$ cat config.mk
export PLATFORM = ihp-sg13g2
export DESIGN_NAME = mpu_thread_sender_flat
export DESIGN_NICKNAME = d
export VERILOG_FILES = /design/src/rtl/mpu_thread_sender_if.sv /design/src/rtl/mpu_thread_sender.sv /design/src/flat_wrapper.sv
export SDC_FILE = /design/constraint.sdc
export NUM_CORES = 1
export LEC_CHECK = 0
export BUFFER_PORTS_ARGS = -buffer_cell sg13g2_buf_2
export CORE_UTILIZATION = 54
export CTS_CLUSTER_DIAMETER = 80
export DETAILED_ROUTE_END_ITERATION = 10
export GPL_ROUTABILITY_DRIVEN = 0
export PLACE_DENSITY_LB_ADDON = 0.08
export SYNTH_ARGS = -nofsm -noshare
export SYNTH_HDL_FRONTEND = slang
export SYNTH_SLANG_ARGS = --single-unit
$ cat constraint.sdc
create_clock -name clock -period 2.15 [get_ports clock]
set_clock_uncertainty 0.15 [all_clocks]
set_input_delay 0.1075 -clock clock [delete_from_list [all_inputs] [get_ports clock]]
set_output_delay 0.1075 -clock clock [all_outputs]
set_load 0.1 [all_outputs]
$ cat src/rtl/mpu_thread_sender_if.sv
// Thread-store bundle between the sender, the host staging buffer and the thread memory.
// Store side: every cycle with O_Req_St=1 carries one word; the memory stalls the length header with I_Wait and releases the instruction stream with I_Ack_St.
interface mpu_thread_sender_if #(
  parameter int WIDTH_ADDR  = 10,
  parameter int WIDTH_INSTR = 32,
  parameter int WIDTH_ID    = 8
);
  logic                   I_Start;
  logic [WIDTH_ID-1:0]    I_ThreadID;
  logic [WIDTH_ADDR:0]    I_Length;
  logic                   O_Src_Re;
  logic [WIDTH_ADDR-1:0]  O_Src_Addr;
  logic [WIDTH_INSTR-1:0] I_Src_Instr;
  logic                   O_Req_St;
  logic [WIDTH_INSTR-1:0] O_Instr_St;
  logic                   I_Wait;
  logic                   I_Ack_St;
  logic                   O_Busy;
  logic                   O_Done;
  logic                   O_Err;

  modport master (
    input  I_Start, I_ThreadID, I_Length, I_Src_Instr, I_Wait, I_Ack_St,
    output O_Src_Re, O_Src_Addr, O_Req_St, O_Instr_St, O_Busy, O_Done, O_Err
  );

  modport slave (
    output I_Start, I_ThreadID, I_Length, I_Src_Instr, I_Wait, I_Ack_St,
    input  O_Src_Re, O_Src_Addr, O_Req_St, O_Instr_St, O_Busy, O_Done, O_Err
  );
endinterface

$ cat src/rtl/mpu_thread_sender.sv
// Sends one thread program (length header, thread-ID, instruction stream) into the
// thread memory store port, reading instructions from a 1-cycle-latency staging buffer.
module mpu_thread_sender #(
  parameter int SIZE_THREAD_MEM = 1024,
  parameter int WIDTH_ADDR      = $clog2(SIZE_THREAD_MEM),
  parameter int WIDTH_INSTR     = 32,
  parameter int WIDTH_ID        = 8
) (
  input  logic                clock,
  input  logic                reset,
  mpu_thread_sender_if.master bus,
  output logic [2:0]          dbg_state_o
);

  typedef enum logic [2:0] {
    S_IDLE   = 3'd0,
    S_OPEN   = 3'd1,
    S_LEN    = 3'd2,
    S_SETUP  = 3'd3,
    S_ID     = 3'd4,
    S_LOOKUP = 3'd5,
    S_DATA   = 3'd6
  } state_t;

  localparam logic [WIDTH_ADDR:0]   LEN_MAX = (WIDTH_ADDR+1)'(SIZE_THREAD_MEM);
  localparam logic [WIDTH_ADDR:0]   LEN_ONE = (WIDTH_ADDR+1)'(1);
  localparam logic [WIDTH_ADDR-1:0] ADDR_1  = WIDTH_ADDR'(1);
  localparam logic [WIDTH_ADDR-1:0] ADDR_2  = WIDTH_ADDR'(2);

  state_t                 state_q;
  logic [WIDTH_ID-1:0]    id_q;
  logic [WIDTH_ADDR-1:0]  len_m1_q;
  logic [WIDTH_ADDR-1:0]  beat_q;
  logic                   len_min_q;
  logic                   req_q;
  logic [WIDTH_INSTR-1:0] word_q;
  logic                   src_re_q;
  logic [WIDTH_ADDR-1:0]  src_addr_q;
  logic                   done_q;
  logic                   err_q;

  logic                   len_ok;
  logic                   last_beat;
  logic                   next_reads;
  logic [WIDTH_ADDR-1:0]  beat_inc;

  assign len_ok     = (bus.I_Length != '0) && (bus.I_Length <= LEN_MAX);
  assign last_beat  = (beat_q == len_m1_q);
  assign beat_inc   = beat_q + ADDR_1;
  // The beat after this one still needs a follow-on read unless it is the last word.
  assign next_reads = (beat_inc != len_m1_q);

  always_ff @(posedge clock or negedge reset) begin
    if (!reset) begin
      state_q    <= S_IDLE;
      id_q       <= '0;
      len_m1_q   <= '0;
      beat_q     <= '0;
      len_min_q  <= 1'b0;
      req_q      <= 1'b0;
      word_q     <= '0;
      src_re_q   <= 1'b0;
      src_addr_q <= '0;
      done_q     <= 1'b0;
      err_q      <= 1'b0;
    end else begin
      done_q <= 1'b0;
      err_q  <= 1'b0;
      case (state_q)
        S_IDLE: begin
          if (bus.I_Start) begin
            if (len_ok) begin
              id_q       <= bus.I_ThreadID;
              len_m1_q   <= WIDTH_ADDR'(bus.I_Length - LEN_ONE);
              beat_q     <= '0;
              src_addr_q <= '0;
              req_q      <= 1'b1;
              word_q     <= '0;
              state_q    <= S_OPEN;
            end else begin
              err_q <= 1'b1;
            end
          end
        end
        S_OPEN: begin
          word_q    <= WIDTH_INSTR'(len_m1_q);
          len_min_q <= 1'b0;
          state_q   <= S_LEN;
        end
        S_LEN: begin
          // First LEN cycle is unconditional so the receiver's size check has settled.
          len_min_q <= 1'b1;
          if (len_min_q && !bus.I_Wait) begin
            state_q <= S_SETUP;
          end
        end
        S_SETUP: begin
          word_q  <= WIDTH_INSTR'(id_q);
          state_q <= S_ID;
        end
        S_ID: begin
          src_re_q   <= 1'b1;
          src_addr_q <= '0;
          state_q    <= S_LOOKUP;
        end
        S_LOOKUP: begin
          if (bus.I_Ack_St) begin
            beat_q     <= '0;
            src_re_q   <= (len_m1_q != '0);
            src_addr_q <= ADDR_1;
            state_q    <= S_DATA;
          end
        end
        S_DATA: begin
          if (last_beat) begin
            req_q      <= 1'b0;
            word_q     <= '0;
            src_re_q   <= 1'b0;
            src_addr_q <= '0;
            done_q     <= 1'b1;
            state_q    <= S_IDLE;
          end else begin
            beat_q   <= beat_inc;
            src_re_q <= next_reads;
            // Address only advances while reads remain, so it tops out at depth-1.
            if (next_reads) begin
              src_addr_q <= beat_q + ADDR_2;
            end
          end
        end
        default: begin
          state_q <= S_IDLE;
        end
      endcase
    end
  end

  assign bus.O_Req_St   = req_q;
  assign bus.O_Instr_St = (state_q == S_DATA) ? bus.I_Src_Instr : word_q;
  assign bus.O_Src_Re   = src_re_q;
  assign bus.O_Src_Addr = src_addr_q;
  assign bus.O_Busy     = (state_q != S_IDLE);
  assign bus.O_Done     = done_q;
  assign bus.O_Err      = err_q;
  assign dbg_state_o    = state_q;

endmodule
$ cat src/flat_wrapper.sv
// flat-port wrapper written by rule: the top's interface ports become plain ports
module mpu_thread_sender_flat 
#(
  parameter int SIZE_THREAD_MEM = 1024,
  parameter int WIDTH_ADDR      = $clog2(SIZE_THREAD_MEM),
  parameter int WIDTH_INSTR     = 32,
  parameter int WIDTH_ID        = 8
)
  (clock, reset, dbg_state_o, bus_I_Start, bus_I_ThreadID, bus_I_Length, bus_I_Src_Instr, bus_I_Wait, bus_I_Ack_St, bus_O_Src_Re, bus_O_Src_Addr, bus_O_Req_St, bus_O_Instr_St, bus_O_Busy, bus_O_Done, bus_O_Err);
  mpu_thread_sender_if #(.WIDTH_ADDR(WIDTH_ADDR), .WIDTH_INSTR(WIDTH_INSTR), .WIDTH_ID(WIDTH_ID)) bus_i ();
  input  logic clock;
  input  logic reset;
  output logic [2:0] dbg_state_o;
  input wire logic [$bits(bus_i.I_Start)-1:0] bus_I_Start;
  input wire logic [$bits(bus_i.I_ThreadID)-1:0] bus_I_ThreadID;
  input wire logic [$bits(bus_i.I_Length)-1:0] bus_I_Length;
  input wire logic [$bits(bus_i.I_Src_Instr)-1:0] bus_I_Src_Instr;
  input wire logic [$bits(bus_i.I_Wait)-1:0] bus_I_Wait;
  input wire logic [$bits(bus_i.I_Ack_St)-1:0] bus_I_Ack_St;
  output wire logic [$bits(bus_i.O_Src_Re)-1:0] bus_O_Src_Re;
  output wire logic [$bits(bus_i.O_Src_Addr)-1:0] bus_O_Src_Addr;
  output wire logic [$bits(bus_i.O_Req_St)-1:0] bus_O_Req_St;
  output wire logic [$bits(bus_i.O_Instr_St)-1:0] bus_O_Instr_St;
  output wire logic [$bits(bus_i.O_Busy)-1:0] bus_O_Busy;
  output wire logic [$bits(bus_i.O_Done)-1:0] bus_O_Done;
  output wire logic [$bits(bus_i.O_Err)-1:0] bus_O_Err;
  assign bus_i.I_Start = bus_I_Start;
  assign bus_i.I_ThreadID = bus_I_ThreadID;
  assign bus_i.I_Length = bus_I_Length;
  assign bus_i.I_Src_Instr = bus_I_Src_Instr;
  assign bus_i.I_Wait = bus_I_Wait;
  assign bus_i.I_Ack_St = bus_I_Ack_St;
  assign bus_O_Src_Re = bus_i.O_Src_Re;
  assign bus_O_Src_Addr = bus_i.O_Src_Addr;
  assign bus_O_Req_St = bus_i.O_Req_St;
  assign bus_O_Instr_St = bus_i.O_Instr_St;
  assign bus_O_Busy = bus_i.O_Busy;
  assign bus_O_Done = bus_i.O_Done;
  assign bus_O_Err = bus_i.O_Err;
  mpu_thread_sender #(.SIZE_THREAD_MEM(SIZE_THREAD_MEM), .WIDTH_ADDR(WIDTH_ADDR), .WIDTH_INSTR(WIDTH_INSTR), .WIDTH_ID(WIDTH_ID)) u_core (.clock(clock), .reset(reset), .bus(bus_i), .dbg_state_o(dbg_state_o));
endmodule
==> flow_metrics.env, run 1 <==
export IMPL_route_vias_total=3253
export IMPL_fin_nets=612
export IMPL_die_width_um=144
export IMPL_layout_drive_gt1_share=0.225
export IMPL_cp_data_arrival_time_ns=1.86
export IMPL_synth_ff_type="sg13g2_dfrbpq_1"
export IMPL_cp_cell_sequence="and4_1 -> nand4_1 -> buf_1 -> or2_2 -> nand3_1 -> nand4_1 -> nand3_1 -> buf_1 -> a21o_1"
export IMPL_achievable_frequency_ghz=0.530
export IMPL_synthDominantCellAreaShare=0.424
export IMPL_critical_path_class="flop to flop"
export IMPL_critical_path_startpoint_type="flop"
export IMPL_finalSetupTns_ns=0
export IMPL_dieHeight_um=144
export IMPL_wl_metal3_um=5750
export IMPL_clk_root_buffer_cell="sg13g2_buf_4"
export IMPL_synth_fp_nets=465
export IMPL_floorplan_initialDensity=0.561
export IMPL_clock_path_buffers=2
export IMPL_synth_top_cells_by_area="sg13g2_dfrbpq_1 42%, sg13g2_o21ai_1 6.2%, sg13g2_mux2_1 5.3%, sg13g2_xnor2_1 4.9%, sg13g2_and2_1 4.2%"
export IMPL_syn_to_final_growth_pct=21.2
export IMPL_tap_cell_count=0
export IMPL_cts_buffers=9
export IMPL_dp_hpwl_um=10800
export IMPL_track_usage=0.0866
export IMPL_crit_path_top_delay_cell="sg13g2_dfrbpq_1"
export IMPL_grt_max_degree=9
export IMPL_antenna_cells_inserted=0
export IMPL_critPathMaxFanout=7
export IMPL_whs_ns=0.0298
export IMPL_max_stage_delay_ns=0.28
export IMPL_summed_instance_area_of_the_synthesized_netlist_um2=6470
export IMPL_end_kind="flop"
export IMPL_drt_antenna_violating_nets=0
export IMPL_powerDensity_nw_per_um2=595
export IMPL_most_common_layout_cells="108 x sg13g2_buf_2, 54 x sg13g2_dfrbpq_1, 47 x sg13g2_buf_1"
export IMPL_cts_htree_levels=3
export IMPL_ys_warn_count=1
export IMPL_leakage_nw=280
export IMPL_clkSlewWorstSetupHoldPaths_ns=0.05
export IMPL_synth_seq_area_share=0.424
export IMPL_final_hold_viol_count=0
export IMPL_io_buffer_count=105
export IMPL_clock_latency_ns=0.24
export IMPL_hold_crit_path_type="input port to flop"
export IMPL_grt_first_pass_wirelength_um=21000
export IMPL_cts_sinks=56
export IMPL_detailedRoute_firstPassIterationCount=4
export IMPL_wl_metal2_um=7130
export IMPL_timing_critical_path_max_delay_family="simple AND/OR/NAND/NOR gates"
export IMPL_most_common_cell_after_layout_fill_and_taps_aside="sg13g2_buf_2"
export IMPL_top_level_ports=106
export IMPL_worst_ir_drop_vdd_v=0.0151
export IMPL_wire_length_after_detailed_routing_um=13400
export IMPL_design_core_area_um2=11500
export IMPL_drv_fanout=0
export IMPL_min_period_over_period=0.877
export IMPL_globalRouteOverflowTotal=0
export IMPL_synth_largest_area_cell="sg13g2_dfrbpq_1"
export IMPL_rsz0062_at_grt="no"
export IMPL_tritoncts="built"
export IMPL_die_area_um2=20900
export IMPL_synth_area_per_cell_um2=15.8
export IMPL_finalSetupViolations=0
export IMPL_grt_antenna_before_repair=0
export IMPL_postSynthCellCount=409
export IMPL_core_rowCount=28
export IMPL_route_detailed_drc=0
export IMPL_timing_worst_slew_pin_value_ns=0.307
export IMPL_metal4RoutedLength_um=538
export IMPL_first_iter_violations=174
export IMPL_drt_vias_per_instance=5.80
export IMPL_synth_cell_types=35
export IMPL_period_needed_ns=1.89
export IMPL_ff2ff_setup_slack_ns=0.26
export IMPL_slew_headroom=0.877
export IMPL_outcome="complete, no violations"
export IMPL_maxSlewViolCount=0
export IMPL_max_cap_violations=0
export IMPL_first_global_vias=3310
export IMPL_worstPathBufferInverterCount=2
export IMPL_worst_endpoint_required_ns=2.13
export IMPL_flip_flop_and_latch_count_after_synthesis=56
export IMPL_drt_wirelength_per_cell_um=23.9
[stage by stage]
stage	cell area, um^2	power, W	instances	worst slack, ns	util
2_1_floorplan	6480	0.00381	409	0.115	-
3_3_place_gp	7240	0.00422	517	0.234	0.627
3_5_place_dp	7240	0.00425	517	0.163	0.627
4_1_cts	7830	0.00469	558	0.137	0.679
5_1_grt	7850	0.00491	561	0.0868	0.681
6_report	7850	0.00467	561	0.264	0.681
[cell families (layout without fill, tap and decap cells)]
group,Yosys count,after routing,synth area share
simple gates,169,169,0.241
flops,56,56,0.424
buf+inv,49,201,0.0855
xor+xnor,29,29,0.0650
compound gates,87,87,0.132
mux,19,19,0.0533
[layout make-up]
| class | instances | area [um^2] |
|---|---|---|
| clock buffer | 16 | 181 |
| fill | 579 | 3680 |
| multi-input combinational | 304 | 3180 |
| inverter | 12 | 65.3 |
| sequential | 56 | 2750 |
| timing repair buffer | 173 | 1680 |
[tightest hold or removal path, delay by kind of cell]
kind                   cells  cell delay [ns]
AOI/OAI and AO/OA          2             0.11
and+or+nand+nor            1             0.11
buffers and inverters      1             0.06
[report_power, final]
group / total, W / switching (W) / internal (W)
Combinational: 0.00219 / 0.00147 / 0.000711
Sequential: 0.00207 / 0.000201 / 0.00187
Clock: 0.000414 / 0.000222 / 0.000191
Total: 0.00467 / 0.00190 / 0.00278
[Yosys cell counts, types with 2 or more instances]
library cell / instances
sg13g2_buf_1: 22
sg13g2_a22oi_1: 4
sg13g2_xnor2_1: 22
sg13g2_nand3_1: 9
sg13g2_o21ai_1: 44
sg13g2_and4_1: 2
sg13g2_dfrbpq_1: 56
sg13g2_xor2_1: 7
sg13g2_nor2_1: 15
sg13g2_nand2_1: 37
sg13g2_nand4_1: 8
sg13g2_buf_8: 5
sg13g2_and3_1: 11
sg13g2_nand2b_1: 18
sg13g2_nor2b_1: 15
sg13g2_and2_1: 30
sg13g2_inv_1: 12
sg13g2_mux2_1: 19
sg13g2_buf_4: 2
sg13g2_buf_2: 5
sg13g2_nor3_1: 9
sg13g2_a21o_1: 14
sg13g2_nor4_1: 4
sg13g2_a21oi_1: 24
sg13g2_nand3b_1: 2
sg13g2_buf_16: 3
sg13g2_and3_2: 2
[registers in the layout, indices dropped and copies added (netlist names)]
signal / flops
u_core.bus.O_Src_Re: 1
u_core.id_q: 8
u_core.dbg_state_o: 3
u_core.bus.O_Req_St: 1
u_core.len_min_q: 1
u_core.bus.O_Done: 1
u_core.beat_q: 10
u_core.len_m1_q: 10
u_core.bus.O_Src_Addr: 10
u_core.word_q: 10
u_core.bus.O_Err: 1
[final timing paths]
kind / startpoint / to / cells past startpoint
setup / recovery: u_core.beat_q[4] / u_core.bus.O_Src_Addr[8] / 9
hold / removal: bus_I_Length[9] / u_core.len_m1_q[9] / 4
setup reg to reg: u_core.beat_q[4] / u_core.bus.O_Src_Addr[8] / 9
hold reg to reg: u_core.bus.O_Src_Re / u_core.bus.O_Src_Re / 2
max in group asynchronous: reset / u_core.len_m1_q[4] / 4
min in group asynchronous: reset / u_core.len_m1_q[0] / 2
[routing by layer]
layer   track usage  share of wire
Metal2        0.223           0.53
Metal3        0.133           0.43
Metal4      0.00197          0.040
Metal5            0              0
[timing repair]
item	4_1_cts	5_1_grt
hold buffers	25	0
endpoints found under the hold margin	25	0
resized for setup	0	0
setup endpoints to repair	0	5
setup buffers	0	3
Note: power is estimated with default switching activity, not from simulation.
==> inputs of run 2 (changes only) <==
--- a/config.mk
+++ b/config.mk
@@ -10,7 +10,7 @@
 export CTS_CLUSTER_DIAMETER = 80
 export DETAILED_ROUTE_END_ITERATION = 10
 export GPL_ROUTABILITY_DRIVEN = 0
-export PLACE_DENSITY_LB_ADDON = 0.08
+export PLACE_DENSITY = 0.82
 export SYNTH_ARGS = -nofsm -noshare
 export SYNTH_HDL_FRONTEND = slang
 export SYNTH_SLANG_ARGS = --single-unit
==> run 2 against run 1 <==
First-iteration DRC count grew 73%; setup slack lost 0.13 ns; maximum frequency shrank 6.5%; register-to-register slack lost 0.13 ns; cell area shrank 0.46%.
==> flow_metrics.env, run 2 (synthesis results as in run 1) <==
export IMPL_drt_antenna_violating_nets=0
export IMPL_drt_vias_per_instance=6.07
export IMPL_finalSetupViolations=0
export IMPL_multi_input_logic_area_um2=3180
export IMPL_powerDensity_nw_per_um2=607
export IMPL_layout_area_seq_um2=2750
export IMPL_grt_max_degree=9
export IMPL_final_setup_worst_slack_ns=0.132
export IMPL_grt_first_pass_wirelength_um=22100
export IMPL_crit_path_top_delay_cell="sg13g2_dfrbpq_1"
export IMPL_cts_buffers=9
export IMPL_max_cap_violations=0
export IMPL_route_vias_total=3376
export IMPL_final_hold_viol_count=0
export IMPL_floorplan_initialDensity=0.561
export IMPL_metal4RoutedLength_um=892
export IMPL_cts_sinks=56
export IMPL_wire_length_after_detailed_routing_um=14400
export IMPL_design_core_area_um2=11500
export IMPL_whs_ns=0.000315
export IMPL_syn_to_final_growth_pct=20.7
export IMPL_most_common_cell_after_layout_fill_and_taps_aside="sg13g2_buf_2"
export IMPL_finalSetupTns_ns=0
export IMPL_slew_headroom=0.868
export IMPL_top_level_ports=106
export IMPL_critical_path_class="flop to flop"
export IMPL_critPathMaxFanout=8
export IMPL_cell_count_final_fillers_out=556
export IMPL_cts_htree_levels=3
export IMPL_cp_cell_sequence="buf_1 -> nand4_1 -> buf_2 -> nor3_1 -> o21ai_1 -> o21ai_1 -> nand4_1 -> nand3_1 -> buf_1 -> a21o_1"
export IMPL_worst_endpoint_required_ns=2.13
export IMPL_cp_data_arrival_time_ns=1.99
export IMPL_dieHeight_um=144
export IMPL_detailedRoute_firstPassIterationCount=4
export IMPL_first_iter_violations=301
export IMPL_drt_wirelength_per_cell_um=26.0
export IMPL_clkSlewWorstSetupHoldPaths_ns=0.06
export IMPL_outcome="complete, no violations"
export IMPL_clk_root_buffer_cell="sg13g2_buf_4"
export IMPL_final_fill_count=563
export IMPL_grt_antenna_before_repair=0
export IMPL_layout_drive_gt1_share=0.227
export IMPL_achievable_frequency_ghz=0.496
export IMPL_globalRoutemetal4Util=0.00307
export IMPL_first_global_vias=3214
export IMPL_leakage_nw=284
export IMPL_max_stage_delay_ns=0.25
export IMPL_wl_metal3_um=6160
export IMPL_tap_cell_count=0
export IMPL_grt_busiest_layer="Metal2"
export IMPL_core_rowCount=28
export IMPL_hold_crit_path_type="input port to flop"
export IMPL_maxSlewViolCount=0
export IMPL_antenna_cells_inserted=0
export IMPL_dp_cells=515
export IMPL_period_needed_ns=2.02
export IMPL_drv_fanout=0
export IMPL_critical_path_startpoint_type="flop"
export IMPL_grt_util_metal2=0.250
export IMPL_most_common_layout_cells="108 x sg13g2_buf_2, 54 x sg13g2_dfrbpq_1, 44 x sg13g2_o21ai_1"
export IMPL_die_area_um2=20900
export IMPL_die_width_um=144
export IMPL_track_usage=0.0931
export IMPL_timing_worst_slew_pin_value_ns=0.330
export IMPL_pre_cts_ws_ns=0.202
export IMPL_clock_path_buffers=2
export IMPL_wl_metal2_um=7400
export IMPL_end_kind="flop"
export IMPL_min_period_over_period=0.938
export IMPL_gr_usage_metal3=0.134
export IMPL_route_detailed_drc=0
export IMPL_io_buffer_count=105
export IMPL_fin_nets=608
export IMPL_globalRouteOverflowTotal=0
export IMPL_tritoncts="built"
export IMPL_worst_ir_drop_vdd_v=0.00903
export IMPL_dp_hpwl_um=11100
export IMPL_number_of_gates_given_a_new_drive_strength_after_cts=0
export IMPL_clock_latency_ns=0.25
==> run 2: cell count changes in the layout (fill, tap and decap cells not counted) <==
| cell | previous run | this run |
|---|---|---|
| sg13g2_buf_1 | 47 | 42 |
==> run 2: power by group <==
| group | total [W] | switching (W) | internal, W |
|---|---|---|---|
| registers | 0.00209 | 0.000218 | 0.00187 |
| clock network | 0.000422 | 0.000236 | 0.000186 |
| logic | 0.00223 | 0.00150 | 0.000723 |
==> run 2: what timing repair did <==
action,in CTS,in global routing
setup buffers,0,1
hold buffers,25,0
setup endpoints to repair,0,8
hold endpoints to repair,23,0
==> run 2: metal layers <==
metal / part of all wire / vias to the layer above
Metal3: 0.43 / 130
Metal4: 0.062 / 0
Metal5: 0 / -
Metal2: 0.51 / 1531
Metal1: - / 1715
==> run 2: final timing paths <==
path                            cells past startpoint                        to             start  slack [ns]
worst max-delay path                               10  u_core.bus.O_Src_Addr[4]  u_core.beat_q[0]        0.13
worst max register to register                     10  u_core.bus.O_Src_Addr[4]  u_core.beat_q[0]        0.13
worst min-delay path                                4        u_core.len_m1_q[9]   bus_I_Length[9]      0.0003
min in group asynchronous                           2        u_core.len_m1_q[6]             reset        0.26
max in group asynchronous                           5  u_core.bus.O_Src_Addr[6]             reset        0.92
worst min register to register                      2          u_core.word_q[1]  u_core.word_q[1]        0.15
==> run 2: final cells by class <==
cell class | instances | area share
Inverter | 12 | 0.00836
Clock buffer | 15 | 0.0223
Sequential cell | 56 | 0.352
Timing Repair Buffer | 169 | 0.211
Multi-Input combinational cell | 304 | 0.407
==> run 2: worst max-delay path, delay by kind of cell (launching register included) <==
family | cells | cell delay [ns]
AO/OA/AOI/OAI | 3 | 0.31
buffers and inverters | 3 | 0.51
flip-flops | 1 | 0.25
AND/OR/NAND/NOR | 4 | 0.68
==> run 2: through the flow <==
step                total power (W)   util  cell area (um^2)
finish                      0.00474  0.677              7810
global route                0.00496  0.677              7810
CTS                         0.00471  0.677              7800
detailed placement          0.00425  0.626              7220
global placement            0.00421  0.626              7220
floorplan                   0.00381      -              6480
==> inputs of run 3 (changes only) <==
--- a/config.mk
+++ b/config.mk
@@ -6,6 +6,7 @@
 export NUM_CORES = 1
 export LEC_CHECK = 0
 export BUFFER_PORTS_ARGS = -buffer_cell sg13g2_buf_2
+export CORE_ASPECT_RATIO = 1.75
 export CORE_UTILIZATION = 54
 export CTS_CLUSTER_DIAMETER = 80
 export DETAILED_ROUTE_END_ITERATION = 10
==> run 3 against run 2 <==
Final cell count fell by 2.2%; critical endpoint is now u_core.bus.O_Src_Addr[5]; combinational power fell by 2%; total power rose by 2.9%; non-clock buffer count fell by 12; critical path depth did not move; sequential power barely moved; cell area fell by 1.7%; clock-buffer cell count did not move; global-route usage rose by 0.24 points; die area rose by 1.5%; critical path type is now input port to flop; routed wire length fell by 0.75%.
==> flow_metrics.env, run 3 (synthesis results as in run 1) <==
export IMPL_hold_start="bus_I_Length[7]"
export IMPL_wire_length_after_detailed_routing_um=14300
export IMPL_antenna_cells_inserted=0
export IMPL_maxSlewViolCount=0
export IMPL_timing_worst_slew_pin_value_ns=0.298
export IMPL_detailedRoute_firstPassIterationCount=4
export IMPL_worst_r2r_endpoint="u_core.bus.O_Src_Addr[5]"
export IMPL_syn_to_final_growth_pct=18.6
export IMPL_end_kind="flop"
export IMPL_min_to="u_core.len_m1_q[7]"
export IMPL_grt_first_pass_wirelength_um=22000
export IMPL_worstReg2RegStart="u_core.beat_q[2]"
export IMPL_most_common_cell_after_layout_fill_and_taps_aside="sg13g2_buf_2"
export IMPL_final_fill_count=575
export IMPL_rsz0062_at_grt="no"
export IMPL_whs_ns=0.00998
export IMPL_worst_r2r_path_depth=9
export IMPL_most_common_layout_cells="108 x sg13g2_buf_2, 54 x sg13g2_dfrbpq_1, 44 x sg13g2_o21ai_1, 44 x sg13g2_buf_1, 37 x sg13g2_nand2_1"
export IMPL_cts_buffers=9
export IMPL_power_switching_fraction=0.402
export IMPL_outcome="complete, no violations"
export IMPL_cts_htree_levels=3
export IMPL_floorplan_initialDensity=0.564
export IMPL_clk_root_buffer_cell="sg13g2_buf_8"
export IMPL_dp_hpwl_um=11400
export IMPL_fin_nets=596
export IMPL_clock_path_buffers=2
export IMPL_layout_area_seq_um2=2750
export IMPL_io_buffer_count=105
export IMPL_total_power_w=0.00488
export IMPL_combPwrFrac=0.448
export IMPL_leakage_nw=285
export IMPL_grt_max_degree=9
export IMPL_critical_path_class="input port to flop"
export IMPL_layout_drive_gt1_share=0.232
export IMPL_critPathMaxFanout=6
export IMPL_top_level_ports=106
export IMPL_final_setup_worst_slack_ns=0.210
export IMPL_p_sw_w=0.00196
export IMPL_first_iter_violations=284
export IMPL_track_usage=0.0955
export IMPL_hold_crit_path_type="input port to flop"
export IMPL_die_width_um=118
export IMPL_globalRouteOverflowTotal=0
export IMPL_finalSetupViolations=0
export IMPL_design_core_area_um2=11500
export IMPL_min_period_over_period=0.902
export IMPL_route_detailed_drc=0
export IMPL_cts_setup_buffers=0
export IMPL_critical_path_startpoint_type="input port"
export IMPL_max_cap_violations=0
export IMPL_powerDensity_nw_per_um2=635
export IMPL_multi_input_logic_area_um2=3180
export IMPL_cp_data_arrival_time_ns=1.85
export IMPL_cts_sinks=56
export IMPL_final_hold_viol_count=0
export IMPL_pre_cts_ws_ns=0.237
export IMPL_drv_fanout=0
export IMPL_dieHeight_um=180
export IMPL_internal_power_w=0.00291
export IMPL_achievable_frequency_ghz=0.516
export IMPL_p_seq_frac=0.432
export IMPL_ff2ff_setup_slack_ns=0.23
export IMPL_clkSlewWorstSetupHoldPaths_ns=0.03
export IMPL_setup_worst_path_start="bus_I_Length[0]"
export IMPL_finalSetupTns_ns=0
export IMPL_clock_latency_ns=0.18
export IMPL_die_area_um2=21200
export IMPL_worst_endpoint_required_ns=2.06
export IMPL_tritoncts="built"
export IMPL_worst_ir_drop_vdd_v=0.00745
export IMPL_clock_network_power_share=0.120
export IMPL_route_vias_total=3399
export IMPL_period_needed_ns=1.94
export IMPL_drt_vias_per_instance=6.25
export IMPL_number_of_gates_given_a_new_drive_strength_after_cts=0
export IMPL_drt_antenna_violating_nets=0
export IMPL_cts_hold_repair_buffers=11
export IMPL_drt_wirelength_per_cell_um=26.4
export IMPL_first_global_vias=3123
export IMPL_worst_hold_path_num_cells=3
export IMPL_slew_headroom=0.881
export IMPL_tap_cell_count=0
export IMPL_core_rowCount=37
export IMPL_grt_antenna_before_repair=0
[run 3: changes by cell type in the layout (fill, tap and decap cells not counted), sizes merged]
cell,previous run,this run
dlygate4sd3,25,11
buf,159,161
[run 3: metal layers]
metal | global-route usage | up-vias | wire [um]
Metal1 | - | 1695 | -
Metal2 | 0.297 | 1553 | 8720
Metal3 | 0.108 | 151 | 4740
Metal4 | 0.00435 | 0 | 882
Metal5 | 0 | - | 0
[run 3: layout make-up]
| cell class | instances | share of cell area |
|---|---|---|
| Multi-Input combinational cell | 304 | 0.414 |
| Clock buffer | 15 | 0.0333 |
| Sequential cell | 56 | 0.358 |
| Timing Repair Buffer | 157 | 0.187 |
| Inverter | 12 | 0.00850 |
[run 3: power by group through the flow]
stage | Clock, W | Combinational [W] | Sequential [W]
floorplan | 0 | 0.00158 | 0.00223
global placement | 0 | 0.00212 | 0.00211
detailed placement | 0 | 0.00215 | 0.00212
CTS | 0.000596 | 0.00217 | 0.00210
global route | 0.000635 | 0.00232 | 0.00214
finish | 0.000587 | 0.00218 | 0.00211
[run 3: worst max-delay path by stage]
stage	endpoint	cells past startpoint
after global placement	u_core.beat_q[3]	8
final	u_core.bus.O_Src_Addr[5]	10
after detailed placement	u_core.beat_q[3]	8
after floorplan	bus_O_Instr_St[8]	7
after CTS	u_core.beat_q[3]	9
after global routing	u_core.bus.O_Src_Addr[5]	10
[run 3: through the flow]
step           utilization  instance area, um^2  cells
3_5_place_dp         0.631                 7240    518
4_1_cts              0.669                 7680    544
3_3_place_gp         0.631                 7240    518
6_report             0.669                 7680    544
5_1_grt              0.669                 7680    544
2_1_floorplan            -                 6480    409
[run 3: worst max-delay path, stage by stage]
cell and delay [ns]:
sg13g2_dlygate4sd3_1 0.36, sg13g2_buf_2 0.10, sg13g2_nor4_2 0.22, sg13g2_and3_2 0.22, sg13g2_xnor2_1 0.14, sg13g2_nand2_1 0.12
sg13g2_nand2_1 0.07, sg13g2_nand3_1 0.20, sg13g2_buf_1 0.17, sg13g2_a21o_1 0.13
